`src/rtl/mul_scheduler.sv`:
```
// mul_scheduler: arbitrates two requesters (0 = integer EX, 1 = FP unit) onto a
// single shared multiplier with a fixed latency of MUL_LAT cycles.
// Flow per operation: IDLE (grant + latch) -> ISSUE (start strobe, ack) ->
// WAIT (count down MUL_LAT) -> DONE (done pulse) -> IDLE.
// All buses use bit 0 as the MSB.
// Optional feature: define MUL_SCHEDULER_SIGNED_EN to enable signed multiply
// through sign-magnitude conversion around the unsigned multiplier.
module mul_scheduler #(
    parameter int MUL_LAT = 4,
    parameter int W       = 32
) (
    input  logic           clk,
    input  logic           reset,
    input  logic           req0,
    input  logic           req1,
    input  logic [0:W-1]   a0,
    input  logic [0:W-1]   b0,
    input  logic [0:W-1]   a1,
    input  logic [0:W-1]   b1,
    input  logic           sgn0,
    input  logic           sgn1,
    output logic           ack0,
    output logic           ack1,
    output logic           done0,
    output logic           done1,
    output logic [0:2*W-1] result,
    output logic           busy,
    output logic           m_mul,
    output logic [0:W-1]   m_a,
    output logic [0:W-1]   m_b,
    input  logic [0:2*W-1] m_result
);

    localparam int CW = (MUL_LAT < 2) ? 1 : $clog2(MUL_LAT + 1);

    typedef enum logic [1:0] {
        IDLE  = 2'd0,
        ISSUE = 2'd1,
        WAIT  = 2'd2,
        DONE  = 2'd3
    } state_t;

    state_t        state;
    state_t        state_next;

    logic          ptr;        // round-robin priority: requester favoured on a tie
    logic          grant;      // requester owning the current operation
    logic [CW-1:0] cnt;        // multiplier latency down-counter
    logic [0:W-1]  op_a;       // operands as presented to the multiplier
    logic [0:W-1]  op_b;

    logic          take;       // a grant happens at the end of this IDLE cycle
    logic          pick;       // requester chosen by the arbiter
    logic [0:W-1]  sel_a;
    logic [0:W-1]  sel_b;

    assign sel_a = pick ? a1 : a0;
    assign sel_b = pick ? b1 : b0;

`ifdef MUL_SCHEDULER_SIGNED_EN
    logic          sel_sgn;
    logic          neg;        // product must be negated on capture

    assign sel_sgn = pick ? sgn1 : sgn0;
`else
    // Sign flags have no function in the unsigned build.
    logic          unused_sgn;

    assign unused_sgn = sgn0 | sgn1;
`endif

    // State register.
    // NOTE: sequential state uses non-blocking assignments so every flop
    // samples pre-edge values regardless of statement order.
    always_ff @(posedge clk or negedge reset) begin
        if (!reset) begin
            state <= IDLE;
        end else begin
            state <= state_next;
        end
    end

    // Next-state, arbitration and all FSM-decoded outputs.
    // NOTE: every signal is given a default before the case statement so no
    // path leaves it unassigned and no latch is inferred.
    always_comb begin
        state_next = state;
        take       = 1'b0;
        pick       = ptr;
        busy       = (state != IDLE);
        m_mul      = 1'b0;
        m_a        = '0;
        m_b        = '0;
        ack0       = 1'b0;
        ack1       = 1'b0;
        done0      = 1'b0;
        done1      = 1'b0;

        case (state)
            IDLE: begin
                if (req0 || req1) begin
                    take       = 1'b1;
                    // Tie goes to the pointer; otherwise the only active requester.
                    pick       = (req0 && req1) ? ptr : req1;
                    state_next = ISSUE;
                end
            end
            ISSUE: begin
                m_mul      = 1'b1;
                m_a        = op_a;
                m_b        = op_b;
                ack0       = ~grant;
                ack1       = grant;
                state_next = WAIT;
            end
            WAIT: begin
                m_a = op_a;
                m_b = op_b;
                if (cnt == CW'(1)) begin
                    state_next = DONE;
                end
            end
            DONE: begin
                done0      = ~grant;
                done1      = grant;
                state_next = IDLE;
            end
            default: state_next = IDLE;
        endcase
    end

    // Operand latch, latency counter, result capture and priority pointer.
    always_ff @(posedge clk or negedge reset) begin
        if (!reset) begin
            ptr    <= 1'b0;
            grant  <= 1'b0;
            cnt    <= '0;
            op_a   <= '0;
            op_b   <= '0;
            result <= '0;
`ifdef MUL_SCHEDULER_SIGNED_EN
            neg    <= 1'b0;
`endif
        end else begin
            case (state)
                IDLE: begin
                    if (take) begin
                        grant <= pick;
`ifdef MUL_SCHEDULER_SIGNED_EN
                        // Magnitudes go to the multiplier; the sign is restored
                        // on capture. The most negative value is its own magnitude.
                        op_a <= (sel_sgn && sel_a[0]) ? -sel_a : sel_a;
                        op_b <= (sel_sgn && sel_b[0]) ? -sel_b : sel_b;
                        neg  <= sel_sgn && (sel_a[0] ^ sel_b[0]);
`else
                        op_a <= sel_a;
                        op_b <= sel_b;
`endif
                    end
                end
                ISSUE: begin
                    cnt <= CW'(MUL_LAT);
                end
                WAIT: begin
                    cnt <= cnt - CW'(1);
                    if (cnt == CW'(1)) begin
`ifdef MUL_SCHEDULER_SIGNED_EN
                        result <= neg ? -m_result : m_result;
`else
                        result <= m_result;
`endif
                    end
                end
                DONE: begin
                    ptr <= ~grant;
                end
                default: ;
            endcase
        end
    end

endmodule

```
`config.mk`:
```
export PLATFORM = asap7
export DESIGN_NAME = mul_scheduler
export DESIGN_NICKNAME = d
export VERILOG_FILES = /design/src/rtl/mul_scheduler.sv
export SDC_FILE = /design/constraint.sdc
export NUM_CORES = 1
export LEC_CHECK = 0
export BUFFER_PORTS_ARGS = -buffer_cell BUFx2_ASAP7_75t_R
export CELL_PAD_IN_SITES_DETAIL_PLACEMENT = 1
export CELL_PAD_IN_SITES_GLOBAL_PLACEMENT = 2
export CORE_UTILIZATION = 31
export CORNER = TC
export CTS_BUF_LIST = BUFx4_ASAP7_75t_R BUFx8_ASAP7_75t_R BUFx16f_ASAP7_75t_R
export DETAILED_ROUTE_END_ITERATION = 8
export PLACE_DENSITY = 0.87
export SETUP_SLACK_MARGIN = 10.0
export SLEW_MARGIN = 20
export SYNTH_ARGS = -nofsm -noshare
export SYNTH_HDL_FRONTEND = slang
export SYNTH_SLANG_ARGS = --single-unit
```
`constraint.sdc`:
```
# times in ps, capacitances in fF
create_clock -name clk -period 300 [get_ports clk]
set_input_delay 15 -clock clk [delete_from_list [all_inputs] [get_ports clk]]
set_output_delay 15 -clock clk [all_outputs]
set_load 5 [all_outputs]
```
# After elaboration in Yosys (flattened, before gate mapping)
# Index checks and enable logic that the tools add are counted.
# W data, S select, Z words.
# word_totals
reg_bits	135
inputBits	198
out_inout_bits	134
wordCells	42
# classes
n_addsub	1
n_eq_ne	6
n_mux	18
bitwise_logic	1
n_reduce_logical	9
# ops
operator	count
$mux W32	4
$mux W1	10
$pmux W2 S4	1
$pmux W3 S2	1
$reduce_and A2 Y1	3
$eq A2 B2 Y1 const B	2
$mux W2	2
$ne A2 B2 Y1 const B	2
$reduce_bool A2 Y1	2
$eq A3 B1 Y1 const B	1
$sub A3 B1 Y3 const B	1
$eq A2 B1 Y1 const B	1
$logic_not A2 Y1	1
$reduce_or A2 Y1	1
$logic_and A1 B1 Y1	1
$logic_or A1 B1 Y1	1
$not A1 Y1	1

# Logic depth before layout (Yosys ltp)
# Gate-level depths: netlist of run 1.
# depth
ltp_word	5
depth_mapped	7
depth_no_buf	4

# Least setup slack after synthesis of run 1
# Ideal clock, no wire load.
# synth_path
path_kind	register to output
from	register state[1]
to	output port m_a[22] (netlist name)
arrival_ps	250.6
required_ps	285.0
setup_slack_ps	34.4
path_stages_with_launch	6
path_buffers	3
path_cell_list	DFFASRHQNx1 -> BUFx2 -> XNOR2x2 -> BUFx3 -> BUFx2 -> NOR2x1
# synth_via
elab_chain_len	3
elab_cells_between_ends	4
# synth_rtl
element	line_no	text
start, declared	43	state_t state;
start signal, assigned	79	state <= state_next;
$eq A2 B2 Y1 / $eq A2 B1 Y1 (equally long branches)	99	case (state)
$reduce_or A2 Y1 (no line) (*)	--	
$mux W32 (*)	99	
end, declared	29	output logic [0:W-1] m_a,
# Mark *: on every way between the ends. The rest lies on a longest branch, timed or not.

# Worst setup path in the final report of run 1
# layout_path
from	register state[0]
to	output port m_b[10] (netlist name)
# layout_via
elab_chain_len	3
elab_cells_between_ends	4
# layout_rtl
element	line_no	text
$eq A2 B2 Y1 / $eq A2 B1 Y1 (equally long branches)	99	
$reduce_or A2 Y1 (no line) (*)	--	
$mux W32 (*)	99	
end, declared	30	output logic [0:W-1] m_b,
# Marks and branches as above.

==> flow_summary.json, run 1 <==
{
  "violations": "hold timing, setup timing",
  "grt_max_degree": 58,
  "placed_cell_area_sq_um": 138,
  "die_h_microns": 20.5,
  "startpoint_type": "flip-flop",
  "final_util_pct": 62.4,
  "firstDrtPassIters": 4,
  "relSlewSlack_pct": 53.7,
  "finalHoldViolCount": 60,
  "worstPathCellList": "BUFx3 > XNOR2x2 > BUFx6f > BUFx12f > NOR2x2 > BUFx6f",
  "synth_flop_cell": "DFFASRHQNx1",
  "clock_latency_ps": 106,
  "crit_family": "buffers and inverters",
  "grt_usage_pct": 11.3,
  "drtIter0Drc": 206,
  "clkTransAtPathRegs_ps": 16,
  "switching_share_pct": 44.5,
  "design_area_sq_um": 211,
  "synth-async-reset-ratio_pct": 100,
  "pin_count": 332,
  "whs_ps": -8.44,
  "post-route-period-util_pct": 116,
  "ys_types": 27,
  "seqCellArea_sq_um": 51.2,
  "routed_wl_microns": 5710,
  "syn_inst": 751,
  "power.internal_mw": 3.14,
  "slew_viol_final": 0,
  "via_per_inst": 6.48,
  "hold_depth": 5,
  "ir_drop_v": 0.00855,
  "rsz0062_at_grt": "yes",
  "finalClockSkew_ps": 6.74,
  "cp_common_cell": "BUFx6f",
  "rows": 68,
  "pwr-share-clk_pct": 12.5,
  "status": "finished, violations left",
  "reg2reg_slack_ps": -21,
  "combPwrFrac_pct": 65.5,
  "drc_errors": 0,
  "place_congestion": 0.555,
  "crit_buf_inv": 4,
  "avgRoutedWirePerCell_microns": 2.81,
  "cellPowerDensity_nw_per_um2": 26800,
  "worst_pin_slew_ps": 148,
  "synth_commonest_cells": "135 x DFFASRHQNx1, 131 x NAND2x1, 73 x INVx1",
  "netlist_area_sq_um": 106,
  "criticalPathCategory": "flip-flop to output port",
  "overflow": 0,
  "worstHoldStart": "b1[3]",
  "cts_buffer_depth": 2,
  "ys_ff_latch": 135,
  "initial_core_util_pct": 31.3,
  "r2r_start": "state[1]",
  "die_width_microns": 20.5,
  "grt_pass1_vias": 10200,
  "setup_ws_ps": -46.9,
  "ys_warn_count": 1,
  "grt_pass1_wl_microns": 5840,
  "power.share.sequential_pct": 22.0,
  "max_stage_delay_ps": 60,
  "via_count": 13200,
  "synth.top_cell.area_share_pct": 48.1,
  "cpMaxStageDelayCell": "DFFASRHQNx1",
  "synth_top_area_cell": "DFFASRHQNx1",
  "root_buffer": "BUFx4",
  "clock-sinks": 135,
  "end_kind": "output port",
  "total_power_mw": 5.66,
  "timing.rr.end": "op_b[8]",
  "setup_violations": 160,
  "synth.most_common_cell": "DFFASRHQNx1",
  "cts_tree": "built",
  "worstPathMaxFanout": 8,
  "max_freq_mhz": 2880,
  "cts_buffers": 17,
  "multi_input_area_sq_um": 50.5,
  "dpl.hpwl_microns": 2360,
  "cap_violations": 0,
  "antenna_left": 0,
  "reg2reg_depth": 10,
  "htreeDepth": 4,
  "syn2layout_area_growth_pct": 98.9,
  "die_area_sq_um": 421,
  "fillers": 2673,
  "yosysSeqAreaShare_pct": 48.1,
  "core_area_sq_um": 339,
  "required_ps": 285,
  "p_leak_nw": 183,
  "yosys-top-cells-area": "DFFASRHQNx1 48%, NAND2x1 11%, OA211x2 7.1%",
  "avgSynthCellArea_sq_um": 0.142,
  "min_to": "op_b[3]",
  "switchingPower_mw": 2.52,
  "finalNetCount": 2079,
  "fin_crit_ps": 347,
  "min_path_type": "input pin to flip-flop",
  "critPathArrivalTime_ps": 332,
  "drive_gt1_share_pct": 71.4,
  "antenna_cells": 0,
  "io_buffer_count": 329
}
[registers in the layout, summed over array words and instances (netlist names)]
name and cells:
ptr 1, state 2, grant 1, cnt 3
result 64, op_b 32, op_a 32
[logic make-up (layout without fill, tap and decap cells)]
family / after synthesis / after routing / share of synthesized area [%]
AO/OA/AOI/OAI: 138 / 138 / 14.3
XOR/XNOR: 2 / 3 / 0.302
buffers and inverters: 139 / 1147 / 8.63
flip-flops: 135 / 135 / 48.1
other: 1 / 135 / 0.0412
AND/OR/NAND/NOR: 336 / 336 / 28.6
[power groups by stage]
stage                     combinational (mW)  clock [mW]  sequential, mW
after global placement                  2.55           0            1.17
after detailed placement                2.56           0            1.18
after global routing                    3.80       0.723            1.26
after CTS                               3.21       0.705            1.19
after floorplan                         1.95           0            1.15
final                                   3.71       0.705            1.24
[per-stage QoR]
step / setup WS (ps) / instances / TNS, ps
final: -46.9 / 2030 / -3551
after global routing: -56.2 / 2030 / -4896
after CTS: -49.2 / 1642 / -2356
after detailed placement: 19.0 / 1320 / 0
after global placement: 22.7 / 1320 / 0
after floorplan: 34.4 / 885 / 0
[layer usage]
metal  up-vias  global-route usage (%)  wire (microns)
M4         158                    6.19             747
M7           -                       0               0
M3        1208                    22.1            2980
M2        7204                    24.4            1810
M6           0                       0               0
M1        4592                       -               -
M5           0                    2.75             184
[worst max-delay path by stage]
stage / slack, ps / end / from / cells after the start
6_report: -47 / m_b[10] / state[0] / 6
5_1_grt: -56 / m_b[10] / state[0] / 6
4_1_cts: -49 / m_b[12] / state[0] / 6
3_5_place_dp: 19 / op_b[10] / state[1] / 5
3_3_place_gp: 23 / op_a[12] / state[1] / 5
2_1_floorplan: 34 / m_a[22] / state[1] / 5
[what timing repair did]
item / CTS / global route
setup buffers: 11 / 32
endpoints found under the hold margin: 251 / 132
setup endpoints to repair: 70 / 174
gates resized for setup: 217 / 146
pin swaps: 2 / 78
hold buffers: 275 / 339
cloned: 5 / 22
[layout make-up]
cell class	instances	share of cell area (%)
inverter	74	1.54
tie	135	2.79
multi-input combinational	477	23.9
tap	136	1.88
sequential	135	24.2
clock inverter	15	0.903
clock buffer	17	2.48
timing repair buffer	1041	42.3
[layout by cell type, fill, tap and decap left out, types with 2 or more instances in the layout]
cell type,n
NOR2x2,43
OR3x1,2
BUFx2,881
BUFx3,40
BUFx4f,4
NAND2x1,100
NOR2x1,23
AND2x4,2
DFFASRHQNx1,135
BUFx10,3
OA211x2,65
BUFx6f,77
INVx4,3
BUFx12f,28
BUFx8,2
BUFx4,2
AND3x1,3
TIEHIx1,135
INVx2,2
INVx3,4
OR4x1,64
NAND2x2,32
INVx6,5
BUFx16f,21
OR2x2,64
AO21x1,2
INVx1,72
OA21x2,66
[worst register-to-register path: stages, from the launching register on]
cell	delay [ps]
DFFASRHQNx1	56
BUFx3	25
BUFx3	19
BUFx6f	16
BUFx6f	16
NAND2x2	19
OA31x2	44
BUFx6f	25
BUFx12f	24
OR4x1	27
OA211x2	29
Note: power is estimated with default switching activity, not from simulation.
==> run 2, diff against run 1 <==
BUFFER_PORTS_ARGS = -buffer_cell BUFx3_ASAP7_75t_R   (was -buffer_cell BUFx2_ASAP7_75t_R)
CAP_MARGIN = 10   (was unset)
SLEW_MARGIN = unset   (was 20)
==> flow_summary.json, run 2 (synthesis gave the netlist of run 1 again) <==
{
  "p_leak_nw": 174,
  "initial_core_util_pct": 31.3,
  "slew_viol_final": 0,
  "required_ps": 285,
  "grt_usage_pct": 10.9,
  "placed_cells": 1322,
  "overflow": 0,
  "violations": "hold timing, setup timing",
  "cts_buffer_depth": 2,
  "clock_latency_ps": 106,
  "firstDrtPassIters": 4,
  "max_freq_mhz": 2920,
  "fin_crit_ps": 343,
  "worstHoldStart": "b1[13]",
  "worst_pin_slew_ps": 207,
  "drtIter0Drc": 154,
  "regMostFlops": "result",
  "largest_reg_flops": 64,
  "pin_count": 332,
  "reg2reg_slack_ps": 2,
  "fillers": 2667,
  "antenna_cells": 0,
  "rows": 68,
  "ir_drop_v": 0.00842,
  "finalClockSkew_ps": 7.41,
  "critPathArrivalTime_ps": 328,
  "hold_depth": 5,
  "drive_gt1_share_pct": 67.6,
  "largestRegisters": "result x64, op_a x32, op_b x32",
  "end_kind": "output port",
  "cts_tree": "built",
  "min_to": "op_b[13]",
  "final_common_cell": "BUFx2",
  "via_per_inst": 6.45,
  "post-route-period-util_pct": 114,
  "rsz0062_at_grt": "yes",
  "die_width_microns": 20.5,
  "relSlewSlack_pct": 35.3,
  "cellPowerDensity_nw_per_um2": 25700,
  "via_count": 12800,
  "cap_violations": 0,
  "syn2layout_area_growth_pct": 90.9,
  "htreeDepth": 4,
  "r2r_start": "state[1]",
  "worstPathMaxFanout": 17,
  "status": "finished, violations left",
  "final_cell_mix": "608 x BUFx2, 335 x BUFx3, 135 x DFFASRHQNx1, 135 x TIEHIx1, 127 x NAND2x1",
  "reg2reg_depth": 7,
  "placed_cell_area_sq_um": 143,
  "io_buffer_count": 329,
  "seqCellArea_sq_um": 51.2,
  "setup_violations": 64,
  "die_h_microns": 20.5,
  "grt_max_degree": 48,
  "min_path_type": "input pin to flip-flop",
  "multi_input_area_sq_um": 46.8,
  "design_area_sq_um": 203,
  "finalNetCount": 2042,
  "startpoint_type": "flip-flop",
  "clkTransAtPathRegs_ps": 16,
  "whs_ps": -9.59,
  "grt_pass1_vias": 10200,
  "cts_buffers": 17,
  "timing.rr.end": "result[55]",
  "final_util_pct": 59.8,
  "finalHoldViolCount": 64,
  "stdcell_count": 1993,
  "clock-sinks": 135,
  "setup_ws_ps": -43.0,
  "antenna_left": 0,
  "avgRoutedWirePerCell_microns": 2.65,
  "core_area_sq_um": 339,
  "setup-tns-final_ps": -2301,
  "root_buffer": "BUFx4",
  "place_congestion": 0.549,
  "grt_pass1_wl_microns": 5730,
  "drc_errors": 0,
  "routed_wl_microns": 5290,
  "dpl.hpwl_microns": 2350,
  "criticalPathCategory": "flip-flop to output port",
  "die_area_sq_um": 421
}
-- run 2: stage by stage --
step	worst slack, ps	total power [mW]
floorplan	34.4	3.10
detailed placement	8.85	3.89
CTS	-43.6	4.93
global route	-54.7	5.35
global placement	11.7	3.88
finish	-43.0	5.22
-- run 2: critical path: stages, from the launching register on --
cell and delay (ps):
DFFASRHQNx1 61, BUFx3 23, XNOR2x2 37, BUFx6f 23
BUFx12f 26, NOR2x1 16, BUFx3 26
-- run 2: worst max-delay path by stage --
stage                        start  endpoint  slack [ps]  depth (start not counted)
after global routing      state[0]   m_b[26]         -55                          6
after floorplan           state[1]   m_a[22]          34                          5
after global placement    state[0]  op_a[12]          12                          5
after CTS                 state[0]    m_b[5]         -44                          6
final                     state[0]   m_b[26]         -43                          6
after detailed placement  state[0]  op_b[13]           9                          5
-- run 2: per-layer routing --
metal | track usage, % | vias up | wire [microns]
M1 | - | 4519 | -
M2 | 24.0 | 7048 | 1700
M3 | 21.2 | 1114 | 2650
M4 | 5.89 | 167 | 743
M5 | 2.73 | 0 | 190
M6 | 0 | 0 | 0
M7 | 0 | - | 0
-- run 2: report_power, final --
part,internal (mW),total (mW),leakage [nW],switching (mW)
combinational,1.56,3.33,139,1.77
sequential,0.954,1.20,25.3,0.248
clock,0.406,0.687,9.87,0.281
total,2.92,5.22,174,2.30
-- run 2: final cells by class --
| cell class | instances | area share (%) |
|---|---|---|
| clock inverters | 14 | 0.711 |
| tie cells | 135 | 2.91 |
| multi-input cells | 476 | 23.1 |
| flip-flops and latches | 135 | 25.2 |
| repair buffers | 1005 | 41.9 |
| clock buffers | 18 | 2.63 |
| well taps | 136 | 1.95 |
| inverters | 74 | 1.61 |
-- run 2: repair_timing --
action                     in CTS  in global routing
hold endpoints to repair      262                129
hold buffers                  276                334
gates cloned                    5                  8
resized for setup              71                 48
pin swaps                       8                 11
setup endpoints to repair     138                161
setup buffers                  12                  4
==> run 3, diff against run 2 <==
BUFFER_PORTS_ARGS = -buffer_cell BUFx2_ASAP7_75t_R   (was -buffer_cell BUFx3_ASAP7_75t_R)
CTS_BUF_LIST = unset   (was BUFx4_ASAP7_75t_R BUFx8_ASAP7_75t_R BUFx16f_ASAP7_75t_R)
==> flow_summary.json, run 3 (synthesis gave the netlist of run 1 again) <==
{
  "htreeDepth": 4,
  "clock_latency_ps": 85,
  "p_leak_nw": 148,
  "root_buffer": "BUFx4",
  "drtIter0Drc": 261,
  "avgRoutedWirePerCell_microns": 2.51,
  "cpMaxStageDelayCell": "DFFASRHQNx1",
  "place_congestion": 0.555,
  "setup_ws_ps": -29.3,
  "crit_family": "buffers and inverters",
  "clock-sinks": 135,
  "grt_usage_pct": 11.1,
  "design_area_sq_um": 188,
  "worstPathCellList": "BUFx3 > XNOR2x2 > BUFx6f > BUFx12f > NOR2x2 > BUFx6f",
  "grt_pass1_wl_microns": 5790,
  "setup_violations": 64,
  "core_area_sq_um": 339,
  "cap_violations": 0,
  "cellPowerDensity_nw_per_um2": 27000,
  "overflow": 0,
  "worst_pin_slew_ps": 255,
  "pin_count": 332,
  "total_power_mw": 5.07,
  "via_per_inst": 6.33,
  "io_buffer_count": 329,
  "violations": "setup timing",
  "hold_depth": 5,
  "rows": 68,
  "clkTransAtPathRegs_ps": 16,
  "dpl.hpwl_microns": 2360,
  "reg2reg_depth": 7,
  "placed_cell_area_sq_um": 138,
  "final_common_cell": "BUFx2",
  "finalHoldViolCount": 0,
  "largestRegisters": "result x64, op_a x32, op_b x32",
  "worstPathMaxFanout": 8,
  "cts_buffers": 17,
  "finalClockSkew_ps": 5.68,
  "critPathArrivalTime_ps": 314,
  "firstDrtPassIters": 4,
  "required_ps": 285,
  "final_util_pct": 55.4,
  "regMostFlops": "result",
  "min_path_type": "input pin to flip-flop",
  "die_area_sq_um": 421,
  "r2r_start": "state[1]",
  "finalNetCount": 1889,
  "grt_pass1_vias": 10200,
  "largest_reg_flops": 64,
  "max_stage_delay_ps": 61,
  "post-route-period-util_pct": 110,
  "max_freq_mhz": 3040,
  "cts_tree": "built",
  "whs_ps": 5.08,
  "criticalPathCategory": "flip-flop to output port",
  "worstHoldStart": "m_result[62]",
  "initial_core_util_pct": 31.3,
  "die_width_microns": 20.5,
  "status": "finished, violations left",
  "routed_wl_microns": 4630,
  "drc_errors": 0,
  "cp_common_cell": "BUFx6f",
  "antenna_cells": 0,
  "fin_crit_ps": 329,
  "reg2reg_slack_ps": -4,
  "timing.rr.end": "op_a[29]",
  "ir_drop_v": 0.00966,
  "cts_buffer_depth": 2,
  "critPathLaunch": "state[0]",
  "rsz0062_at_grt": "yes",
  "antenna_left": 0,
  "crit_buf_inv": 4,
  "syn2layout_area_growth_pct": 76.8,
  "via_count": 11600,
  "final_cell_mix": "743 x BUFx2, 135 x DFFASRHQNx1, 135 x TIEHIx1",
  "slew_viol_final": 0,
  "die_h_microns": 20.5,
  "min_to": "result[62]",
  "drive_gt1_share_pct": 66.3,
  "startpoint_type": "flip-flop",
  "relSlewSlack_pct": 20.5,
  "end_kind": "output port",
  "grt_max_degree": 58
}
-- run 3: worst reg2reg max path: stages (launching register included) --
cell	delay, ps
DFFASRHQNx1	56
BUFx3	28
BUFx3	22
NAND2x2	19
OA31x2	37
NOR2x1	19
BUFx6f	27
OA211x2	89
-- run 3: what timing repair did --
action,CTS,global route
setup buffers,11,5
endpoints found under the setup margin,66,165
hold buffers,274,194
endpoints found under the hold margin,176,121
gates resized for setup,203,39
pin swaps,3,13
gates cloned,4,2
-- run 3: routing by layer --
metal | routed length (microns) | part of all wire (%) | vias to the layer above | track usage [%]
M1 | - | - | 4212 | -
M6 | 5 | 0.11 | 0 | 0
M2 | 1480 | 32 | 6292 | 24.2
M5 | 153 | 3.3 | 4 | 2.44
M4 | 658 | 14 | 150 | 6.01
M7 | 0 | 0 | - | 0
M3 | 2330 | 50 | 982 | 21.9
-- run 3: area by class of cell --
cell class | count | area, sq um
fillers | 2557 | 151
flip-flops and latches | 135 | 51.2
multi-input cells | 477 | 48.5
tie cells | 135 | 5.90
repair buffers | 851 | 69.8
clock buffers | 17 | 3.37
well taps | 136 | 3.97
inverters | 74 | 3.27
clock inverters | 15 | 1.91
-- run 3: power breakdown --
group	leakage (nW)	internal (mW)	total (mW)	switching, mW
clock network	6.86	0.262	0.525	0.263
logic	116	1.56	3.35	1.79
registers	25.3	0.953	1.20	0.251
total	148	2.77	5.07	2.30
-- run 3: how the worst max path moves through the flow --
stage	end	slack [ps]	cells after the start
2_1_floorplan	m_a[22]	34	5
3_3_place_gp	op_a[12]	23	5
3_5_place_dp	op_b[10]	19	5
4_1_cts	m_b[12]	-28	6
5_1_grt	m_b[10]	-39	6
6_report	m_b[10]	-29	6
-- run 3: metrics by stage --
stage / cells / setup slack, ps / TNS [ps]
6_report: 1840 / -29.3 / -1067
5_1_grt: 1840 / -39.1 / -1752
4_1_cts: 1640 / -27.9 / -950
3_5_place_dp: 1320 / 19.0 / 0
3_3_place_gp: 1320 / 22.7 / 0
2_1_floorplan: 885 / 34.4 / 0
